[src/rtl/relu_pool_l1_pkg.sv]
// Shared sizing and helpers for the layer-1 ReLU + 2x2 max-pool stage.
package relu_pool_l1_pkg;

    localparam int unsigned IMG_W  = 28;
    localparam int unsigned IMG_H  = 28;
    localparam int unsigned DATA_W = 16;

    // Region where the 3x3 window is complete, and the pooled grid over it
    localparam int unsigned VW = IMG_W - 2;
    localparam int unsigned VH = IMG_H - 2;
    localparam int unsigned PW = VW / 2;
    localparam int unsigned PH = VH / 2;

    localparam int unsigned COL_W = $clog2(IMG_W);
    localparam int unsigned ROW_W = $clog2(IMG_H);
    localparam int unsigned IDX_W = $clog2(PW);

    // Unsigned max; operands are already non-negative after ReLU
    function automatic logic [DATA_W-1:0] max_u(input logic [DATA_W-1:0] a,
                                                input logic [DATA_W-1:0] b);
        return (a > b) ? a : b;
    endfunction

endpackage

[src/rtl/relu_pool_l1_line_buf.sv]
// One-row store of horizontal pair maxima, written on even pooled rows, read on odd.
module pool_line_buf
    import relu_pool_l1_pkg::*;
(
    input  logic              clk,
    input  logic              we,
    input  logic [IDX_W-1:0]  waddr,
    input  logic [DATA_W-1:0] wdata,
    input  logic [IDX_W-1:0]  raddr,
    output logic [DATA_W-1:0] rdata_c
);

    logic [DATA_W-1:0] mem [PW];

    // Synchronous write; contents are intentionally not reset
    always_ff @(posedge clk) begin
        if (we) begin
            mem[waddr] <= wdata;
        end
    end

    assign rdata_c = mem[raddr];

endmodule

[src/rtl/relu_pool_l1.sv]
// ReLU + 2x2/stride-2 max-pool over the valid region of the layer-1 conv stream.
module relu_pool_l1
    import relu_pool_l1_pkg::*;
(
    input  logic              clk,
    input  logic              reset,
    input  logic [DATA_W-1:0] conv_in,
    input  logic              in_valid,
    input  logic              sof,
    output logic [DATA_W-1:0] pool_out,
    output logic              out_valid,
    output logic              frame_done
);

    logic [COL_W-1:0]  col;
    logic [ROW_W-1:0]  row;
    logic [DATA_W-1:0] hreg;

    logic [COL_W-1:0]  cur_col_c;
    logic [ROW_W-1:0]  cur_row_c;
    logic [COL_W-1:0]  vc_c;
    logic [ROW_W-1:0]  vr_c;
    logic [DATA_W-1:0] relu_c;
    logic [DATA_W-1:0] hmax_c;
    logic [DATA_W-1:0] lb_rdata_c;
    logic [IDX_W-1:0]  idx_c;
    logic              in_window_c;
    logic              pair_done_c;
    logic              lb_we_c;
    logic              emit_c;
    logic              last_c;

    // Beat position (sof forces origin), window qualification and pooling datapath
    always_comb begin
        cur_col_c   = sof ? '0 : col;
        cur_row_c   = sof ? '0 : row;
        vc_c        = cur_col_c - COL_W'(2);
        vr_c        = cur_row_c - ROW_W'(2);
        // Trailing odd row/column of the valid region is dropped entirely
        in_window_c = in_valid
                   && (cur_row_c >= ROW_W'(2)) && (cur_col_c >= COL_W'(2))
                   && (vr_c < ROW_W'(2 * PH)) && (vc_c < COL_W'(2 * PW));
        relu_c      = conv_in[DATA_W-1] ? '0 : conv_in;
        hmax_c      = max_u(hreg, relu_c);
        idx_c       = IDX_W'(vc_c >> 1);
        pair_done_c = in_window_c && vc_c[0];
        lb_we_c     = !reset && pair_done_c && !vr_c[0];
        emit_c      = pair_done_c && vr_c[0];
        last_c      = in_valid
                   && (cur_row_c == ROW_W'(IMG_H - 1))
                   && (cur_col_c == COL_W'(IMG_W - 1));
    end

    // Raster position counters
    always_ff @(posedge clk) begin
        if (reset) begin
            col <= '0;
            row <= '0;
        end else if (in_valid) begin
            if (cur_col_c == COL_W'(IMG_W - 1)) begin
                col <= '0;
                row <= (cur_row_c == ROW_W'(IMG_H - 1)) ? '0 : cur_row_c + ROW_W'(1);
            end else begin
                col <= cur_col_c + COL_W'(1);
                row <= cur_row_c;
            end
        end
    end

    // Left half of each horizontal pair
    always_ff @(posedge clk) begin
        if (reset) begin
            hreg <= '0;
        end else if (in_window_c && !vc_c[0]) begin
            hreg <= relu_c;
        end
    end

    // Pooled pixel strobe and end-of-frame pulse
    always_ff @(posedge clk) begin
        if (reset) begin
            pool_out   <= '0;
            out_valid  <= 1'b0;
            frame_done <= 1'b0;
        end else begin
            out_valid  <= emit_c;
            frame_done <= last_c;
            if (emit_c) begin
                pool_out <= max_u(lb_rdata_c, hmax_c);
            end
        end
    end

    pool_line_buf u_line_buf (
        .clk     (clk),
        .we      (lb_we_c),
        .waddr   (idx_c),
        .wdata   (hmax_c),
        .raddr   (idx_c),
        .rdata_c (lb_rdata_c)
    );

endmodule

[config.mk]
export PLATFORM = ihp-sg13g2
export DESIGN_NAME = relu_pool_l1
export DESIGN_NICKNAME = d
export VERILOG_FILES = /design/src/rtl/relu_pool_l1_pkg.sv /design/src/rtl/relu_pool_l1_line_buf.sv /design/src/rtl/relu_pool_l1.sv
export SDC_FILE = /design/constraint.sdc
export NUM_CORES = 1
export LEC_CHECK = 0
export ABC_CLOCK_PERIOD_IN_PS = 8800
export BUFFER_PORTS_ARGS = -buffer_cell sg13g2_buf_4
export CORE_MARGIN = 20
export CORE_UTILIZATION = 60
export CTS_CLUSTER_DIAMETER = 100
export DETAILED_ROUTE_END_ITERATION = 10
export PLACE_DENSITY = 0.88
export SLEW_MARGIN = 20
export SYNTH_ARGS = -nofsm -noshare
export SYNTH_HDL_FRONTEND = slang
export SYNTH_HIERARCHICAL = 1
export SYNTH_SLANG_ARGS = --single-unit
[constraint.sdc]
create_clock -name clk -period 8.8 [get_ports clk]
set_clock_uncertainty 0.05 [all_clocks]
set_input_delay 2.64 -clock clk [delete_from_list [all_inputs] [get_ports clk]]
set_output_delay 2.64 -clock clk [all_outputs]
set_load 0.01 [all_outputs]
Word-level counts from Yosys, hierarchy flattened
Memories as Yosys holds them, arrays and structs flattened.
Index checks and enable logic that the tools add are counted.
- flip-flop bits (word level): 44
- bits in writable memories: 208
- output and inout port bits: 18
- word-level logic and storage cells: 43
- input port bits: 20
- memories kept: 1
- multiplexer cells: 10
- magnitude comparators: 6
- equal/unequal tests: 2
- reductions and logical operators: 14
- add/subtract/negate cells: 4
- memory list (memory ; depth ; width ; rd ports ; clocked after memory_dff ; write ports ; line ; source):
    u_line_buf.mem ; 13 ; 16 ; 1 ; 0 ; 1 ; relu_pool_l1_line_buf.sv:13 ; logic [DATA_W-1:0] mem [PW];
- operator list (kind ; count):
    $mux W16 ; 2
    $mux W5 ; 5
    $gt A16 B15 Y1 ; 1
    $gt A16 B16 Y1 ; 1
    $mux W15 ; 1
    $logic_and A1 B1 Y1 ; 11
    $add A5 B1 Y5 const B ; 2
    $eq A5 B5 Y1 const B ; 2
    $ge A5 B2 Y1 const B ; 2
    $lt A5 B5 Y1 const B ; 2
    $sub A5 B2 Y5 const B ; 2
    $logic_not A1 Y1 ; 3
    $mux W1 ; 2

Depth between registers and ports, before layout
Gate-level depths: netlist of the first run.
- word-level depth: 11
- mapped depth: 23
- depth with buffers taken out: 17

Cells and area by module
Netlist of the first run, hierarchy kept.
- modules (own cells, without submodules) (module ; cells an instance ; sequential area each (µm²) ; times used ; area each (µm²)):
    pool_line_buf ; 601 ; 10189.7 ; 1 ; 17609.4
    relu_pool_l1 ; 640 ; 2106.5 ; 1 ; 8020.4

Worst setup path after synthesis of the first run
OpenSTA, ideal clock, no wires.
- kind: input port to flip-flop
- start: input sof
- end: register pool_out[11]
- arrival: 5.116 ns
- slack: 3.507 ns
- stages on the path: 23
- data required time: 8.623 ns
- setup time: 0.127 ns
- cells stage by stage: buf_1 buf_1 nand2b_1 buf_2 buf_8 buf_8 mux4_1 a22oi_1 nand2_1 buf_1 xnor2_1 nand3_1 a21oi_1 or2_1 o21ai_1 a221oi_1 a221oi_1 and2_1 a221oi_1 buf_8 buf_16 nor3_2 nand3b_1
- elaborated cells between the ends (all ways): 17
- those cells by class: add/sub (2); order compare (5); mux (3); reduce/logical (6); memory (1)
- RTL lines (what ; line ; source):
    start, declared ; relu_pool_l1.sv:9 ; input logic sof,
    $mux W5 ; relu_pool_l1.sv:35 ; cur_col_c = sof ? '0 : col;
    $sub A5 B2 Y5 ; relu_pool_l1.sv:37 ; vc_c = cur_col_c - COL_W'(2);
    named net vc_c[1] ; relu_pool_l1.sv:21 ; logic [COL_W-1:0] vc_c;
    $mem_v2 Z13 W16 ; -- ;
    named net lb_rdata_c[7] ; relu_pool_l1.sv:25 ; logic [DATA_W-1:0] lb_rdata_c;
    $gt A16 B16 Y1 ; relu_pool_l1_pkg.sv:21 ; return (a > b) ? a : b;
    $mux W16 ; relu_pool_l1_pkg.sv:21 ;
    end signal, assigned ; relu_pool_l1.sv:89 ; pool_out <= max_u(lb_rdata_c, hmax_c);
    end, declared ; relu_pool_l1.sv:10 ; output logic [DATA_W-1:0] pool_out,
The timed path passes the listed nets, and every way through them passes these cells.
A chain may end at the register's enable or synchronous reset.

Worst setup path after layout of the first run
- start: input sof
- end: register pool_out[4]
The elaborated chain is that of the path after synthesis.

==> key figures, run 1 <==
Status
  – Status: complete, no violations

Job
  – # Max-Cap Violations: 0

STA
  – Upper clock frequency limit: around 160 MHz
  – Fin. Hold Viols: 0
  – Pins over their fanout limit: 0
  – Unrepaired setup endpoints after global routing: no
  – Fin Setup TNS: 0 ns
  – Max_slew headroom: 0.742
  – Fin crit period: around 6.2 ns
  – Final Max Slew Viols: 0
  – Slew @ Worst Pin: roughly 0.65 ns
  – Minimum hold slack: approximately 0.27 ns
  – Finish-stage setup viols: 0
  – Final period util: 0.708

Cells and area
  – Share of layout cells above drive strength 1: 0.0761
  – Non-filler cells, final: about 1.6k
  – Final nets: 1,584
  – Area grow syn2layout: 12.2%
  – N_diodes: 0
  – Fin util: 0.696

Worst setup path
  – Worst EP required: slightly below 9 ns
  – Worst setup path class: input port to flip-flop
  – Kind of end point of the critical path: flip-flop
  – Critical path peak fanout: 8
  – CP arrival: 6.35 ns
  – Crit start category: input port

Placed design
  – Post-DP HPWL: 36,800 um
  – DP Cell Count: 1,521
  – GP Congestion: ~0.55
  – Port Buf Inserts: 37

Clocking
  – Reg clk slew, reported paths: approximately 0.020 ns
  – Number of gates resized after CTS: 0
  – Hold buffer count at cts: 0
  – H-tree lvl count: 3
  – TritonCTS Buffers: 41
  – CTS tree: built
  – Clock Tree Buf Depth: 3
  – Clk Latency, worst-skew pair: 0.30 ns
  – Clock Sinks: around 250
  – Root buffer cell: buf_8
  – Postcts setup bufs: 0

Floorplanning
  – Tapcell count: 0
  – CORE AREA: between 40,000 and 50,000 um2
  – Core Rows: 53
  – Starting Density: 0.620
  – # IOs: 38
  – Die Wd: between 200 and 250 um
  – Die area: slightly above 60,000 um2
  – Chip Height: 247 um

Detailed routing
  – Via Count: approximately 10k
  – TritonRoute pass-1 iters: 4
  – Initial drt markers: 847
  – WL/cell: approximately 31 um
  – Vias per cell: between 6 and 7
  – Final wirelength: a little under 50,000 um
  – Number of routed nets with antenna violations: 0
  – Residual DRC: 0

Logic synthesis
  – Synth unique cells: 39
  – Synth Instances: 1,241
  – Top-count cell post-synth: dfrbpq_1
  – Share of the synthesized area in the top cell type: 0.480
  – Top FF cell, synth: dfrbpq_1
  – Largest area contributor in the netlist: dfrbpq_1
  – Synth top area cells: dfrbpq_1 48%, mux2_1 15%, mux4_1 7.1%
  – Post-synth top cells: 251 x dfrbpq_1, 210 x mux2_1, 70 x nand2_1, 62 x buf_1, 60 x a22oi_1
  – Post-synthesis register bit count: 251
  – Average size of a mapped cell: 20.7 um2
  – Yosys Warn Count: 4
  – Post-synthesis cell area: roughly 26,000 um2
  – Post-synthesis sequential area ratio: 0.480

Global route
  – Vias in the first global route: around 10k
  – Global-route wire length before repair: roughly 75,000 um
  – Total gr overflow: 0
  – Pin count of the biggest net entering global routing: 11
  – Tot GR Track Use: 0.104
  – Number of antenna violations at the first check in global routing: 0

Power and ir drop
  – P_leak: 988 nW
  – Max VDD drop: around 3800 uV
  – P per Cell Area: between 80 and 90 nW/um2

Hold path
  – Hold Path Class: flip-flop to flip-flop
-- critical path, cell delays in order --
cell      delay, ns
buf_4          0.09
nand2b_1       0.32
buf_1          0.33
buf_1          0.34
buf_1          0.26
mux4_1         0.27
a22oi_1        0.10
nand2_1        0.20
or4_1          0.25
nand4_1        0.06
nand4_1        0.19
a21o_1         0.17
a221oi_1       0.34
buf_1          0.21
buf_1          0.18
buf_1          0.21
nor3_2         0.07
nand3b_1       0.10
-- worst paths after layout --
path	startpoint	end	slack, ns	depth (start not counted)
setup / recovery	sof	pool_out[4]	2.57	18
hold reg to reg	u_line_buf/mem[0][0]	u_line_buf/mem[0][0]	0.27	1
hold / removal	u_line_buf/mem[0][0]	u_line_buf/mem[0][0]	0.27	1
setup reg to reg	col[1]	pool_out[4]	4.75	17
-- flip-flops by register name (all words and copies together) (netlist names) --
name            flops
frame_done          1
col                 5
out_valid           1
hreg               15
row                 5
u_line_buf/mem    208
pool_out           16
-- layout make-up --
class,count,area (um2)
Fill cell,1737,12600
Sequential cell,251,12300
Multi-Input combinational cell,814,11300
Tie cell,255,1850
Clock buffer,42,1710
Timing Repair Buffer,150,1360
Inverter,51,278
-- stage by stage --
step                      worst slack (ns)  instance area, um2  total power (W)
after global placement                2.56               27100          0.00164
after floorplan                       3.51               27500          0.00162
final                                 2.57               28800          0.00258
after global routing                  2.40               28800          0.00263
after detailed placement              2.42               27100          0.00164
after CTS                             2.69               28800          0.00258
-- cell usage in the layout, fill, tap and decap left out, drive strengths merged --
cell type,n
a21o,6
a21oi,32
a221oi,15
a22oi,60
and2,12
and3,4
and4,1
buf,192
dfrbpq,251
inv,51
mux2,227
mux4,48
nand2,70
nand2b,40
nand3,24
nand3b,28
nand4,11
nor2,59
nor2b,29
nor3,42
nor4,18
o21ai,59
or2,7
or3,7
or4,6
tiehi,251
tielo,4
xnor2,7
xor2,2
-- where the power goes --
group | internal [W] | total, W | switching, W
sequential | 0.00155 | 0.00155 | 0.000000527
combinational | 0.0000300 | 0.0000872 | 0.0000571
clock | 0.000619 | 0.000948 | 0.000329
total | 0.00220 | 0.00258 | 0.000386
-- metal layers --
metal   routed length [um]  track usage
Metal4                3490       0.0119
Metal5                  19            0
Metal2               24900        0.262
Metal3               19900        0.154
-- cells by family (layout without fill, tap and decap cells) --
family / Yosys count / after routing / synth area share
and+or+nand+nor: 358 / 358 / 0.132
buffers and inverters: 173 / 243 / 0.0796
xor gates and xnor gates: 9 / 9 / 0.00510
AOI/OAI and AO/OA: 172 / 172 / 0.0691
other: 3 / 255 / 0.000850
DFF: 251 / 251 / 0.480
muxes: 275 / 275 / 0.233
No activity file was read; power rests on OpenSTA's default activity.
==> run 2: changes to the inputs <==
--- a/config.mk
+++ b/config.mk
@@ -5,7 +5,7 @@
 export SDC_FILE = /design/constraint.sdc
 export NUM_CORES = 1
 export LEC_CHECK = 0
-export ABC_CLOCK_PERIOD_IN_PS = 8800
+export ABC_CLOCK_PERIOD_IN_PS = 6200
 export BUFFER_PORTS_ARGS = -buffer_cell sg13g2_buf_4
 export CORE_MARGIN = 20
 export CORE_UTILIZATION = 60
==> constraint.sdc (replaced) <==
create_clock -name clk -period 6.2 [get_ports clk]
set_clock_uncertainty 0.05 [all_clocks]
set_input_delay 1.86 -clock clk [delete_from_list [all_inputs] [get_ports clk]]
set_output_delay 1.86 -clock clk [all_outputs]
set_load 0.01 [all_outputs]
==> key figures, run 2 (synthesis gave the netlist of run 1 again) <==
Detailed routing
  – DR WL Metal3: between 20,000 and 25,000 um
  – Initial drt markers: between 800 and 900
  – Metal4 WL: roughly 3500 um
  – Final wirelength: between 40,000 and 50,000 um
  – Residual DRC: 0
  – Vias per cell: 6.78
  – WL/cell: roughly 32 um
  – Number of routed nets with antenna violations: 0
  – Via Count: 10.6k
  – TritonRoute pass-1 iters: 6
  – Wl on Metal2: approximately 25,000 um

STA
  – Upper clock frequency limit: just under 200 MHz
  – Setup ws final: approximately 1.1 ns
  – Pins over their fanout limit: 0
  – Max_slew headroom: 0.689
  – Slew @ Worst Pin: between 0.7 and 0.8 ns
  – Final Max Slew Viols: 0
  – Finish-stage setup viols: 0
  – Fin. Hold Viols: 0
  – Final period util: 0.830
  – Fin crit period: a little over 5 ns
  – Unrepaired setup endpoints after global routing: no
  – Fin Setup TNS: 0 ns

Cells and area
  – Final nets: about 1.6k
  – Share of layout cells above drive strength 1: 0.0782
  – Max reg flops: roughly 210
  – Area grow syn2layout: 12.0%
  – Largest reg by FF count: u_line_buf/mem
  – Fill count: between 1.5k and 2k
  – N_diodes: 0
  – Largest regs: u_line_buf/mem (208), pool_out (16), hreg (15)
  – Most frequent cells in the layout: 251 x dfrbpq_1, 251 x tiehi, 210 x mux2_1, 107 x buf_1, 70 x nand2_1

Placed design
  – Post-DP HPWL: 36,300 um
  – Worst Setup Slack post-DPL: between 0.8 and 0.9 ns
  – Port Buf Inserts: 37
  – GP Congestion: about 0.51

Worst setup path
  – CP arrival: between 5 and 6 ns
  – Crit start category: input port
  – Kind of end point of the critical path: flip-flop
  – Worst EP required: 6.31 ns
  – Critical path peak fanout: 8
  – Worst setup path class: input port to flip-flop

Global route
  – Vias in the first global route: between 10k and 15k
  – Number of antenna violations at the first check in global routing: 0
  – Global-route wire length before repair: between 70,000 and 80,000 um
  – Pin count of the biggest net entering global routing: 11
  – Total gr overflow: 0
  – Tot GR Track Use: 0.106

Clocking
  – Clock Sinks: about 250
  – Clock Tree Buf Depth: 3
  – Hold buffer count at cts: 0
  – Number of gates resized after CTS: 0
  – TritonCTS Buffers: 41
  – Reg clk slew, reported paths: roughly 0.03 ns
  – CTS tree: built
  – Root buffer cell: buf_8
  – H-tree lvl count: 3
  – Postcts setup bufs: 0
  – Clk Latency, worst-skew pair: 0.29 ns

Floorplanning
  – CORE AREA: 41,400 um2
  – Tapcell count: 0
  – Starting Density: 0.620
  – Chip Height: approximately 250 um
  – Die area: between 60,000 and 70,000 um2
  – Core Rows: 53
  – Die Wd: 247 um
  – # IOs: 38

Job
  – # Max-Cap Violations: 0

Power and ir drop
  – Max VDD drop: about 3100 uV
  – Reg power frac: 0.602
  – P_sw: about 0.00055 W
  – P per Cell Area: about 130 nW/um2
  – Internal power: ~0.0031 W
  – Clk network pwr share: 0.364
  – Switching part of the total: 0.151
  – P_leak: roughly 990 nW
  – Comb pwr share: 0.034

Hold path
  – Hold Path Class: flip-flop to flip-flop

Status
  – Status: complete, no violations
## run 2: cell types whose count changed in the layout (fill, tap and decap cells not counted)
| cell | previous run | this run |
|---|---|---|
| buf_1 | 113 | 107 |
| buf_16 | 33 | 32 |
| buf_2 | 0 | 3 |
| inv_1 | 51 | 52 |
| inv_4 | 0 | 1 |
## run 2: final timing paths
kind / from / end / slack [ns] / cells after the start
max: conv_in[15] / pool_out[7] / 1.05 / 19
min reg2reg: u_line_buf/mem[10][0] / u_line_buf/mem[10][0] / 0.26 / 1
min: u_line_buf/mem[10][0] / u_line_buf/mem[10][0] / 0.26 / 1
max reg2reg: col[1] / pool_out[7] / 2.44 / 19
## run 2: area by class of cell
| cell class | instances | area [um2] | share of cell area |
|---|---|---|---|
| clock buffer | 41 | 1660 | 0.0579 |
| inverter | 51 | 278 | 0.00967 |
| sequential | 251 | 12300 | 0.428 |
| timing repair buffer | 147 | 1340 | 0.0467 |
| tie | 255 | 1850 | 0.0644 |
| clock inverter | 2 | 16.3 | 0.000569 |
| multi-input combinational | 814 | 11300 | 0.393 |
## run 2: worst max-delay path, stage by stage
cell and delay (ns):
buf_4 0.07, buf_1 0.13, buf_1 0.17, buf_1 0.15
nand2b_1 0.15, a22oi_1 0.11, o21ai_1 0.09, nor4_2 0.19
a221oi_1 0.18, a221oi_1 0.42, buf_1 0.29, or4_1 0.13
nand4_1 0.16, nor2b_2 0.09, nand4_1 0.21, a221oi_1 0.38
buf_1 0.28, or3_1 0.14, nand3_1 0.07
## run 2: power groups by stage
stage               registers, W  logic [W]  clock network (W)
finish                   0.00220   0.000125            0.00133
global route             0.00219   0.000136            0.00139
CTS                      0.00220   0.000117            0.00133
detailed placement       0.00221   0.000116                  0
global placement         0.00221   0.000114                  0
floorplan                0.00221  0.0000920                  0
## run 2: routing by layer
| metal | vias up | global-route usage | share of wire |
|---|---|---|---|
| Metal5 | - | 0 | 0.0028 |
| Metal4 | 20 | 0.0112 | 0.072 |
| Metal1 | 5092 | - | - |
| Metal2 | 4974 | 0.272 | 0.51 |
| Metal3 | 494 | 0.154 | 0.41 |
## run 2: metrics by stage
step | hold slack (ns) | cell area, um2 | std cells | util | total power, W
finish | 0.265 | 28700 | 1561 | 0.695 | 0.00365
global placement | 0.258 | 27000 | 1518 | 0.654 | 0.00233
CTS | 0.267 | 28700 | 1561 | 0.695 | 0.00365
global route | 0.272 | 28700 | 1561 | 0.695 | 0.00372
floorplan | 0.248 | 27500 | 1493 | - | 0.00230
detailed placement | 0.260 | 27000 | 1518 | 0.654 | 0.00233
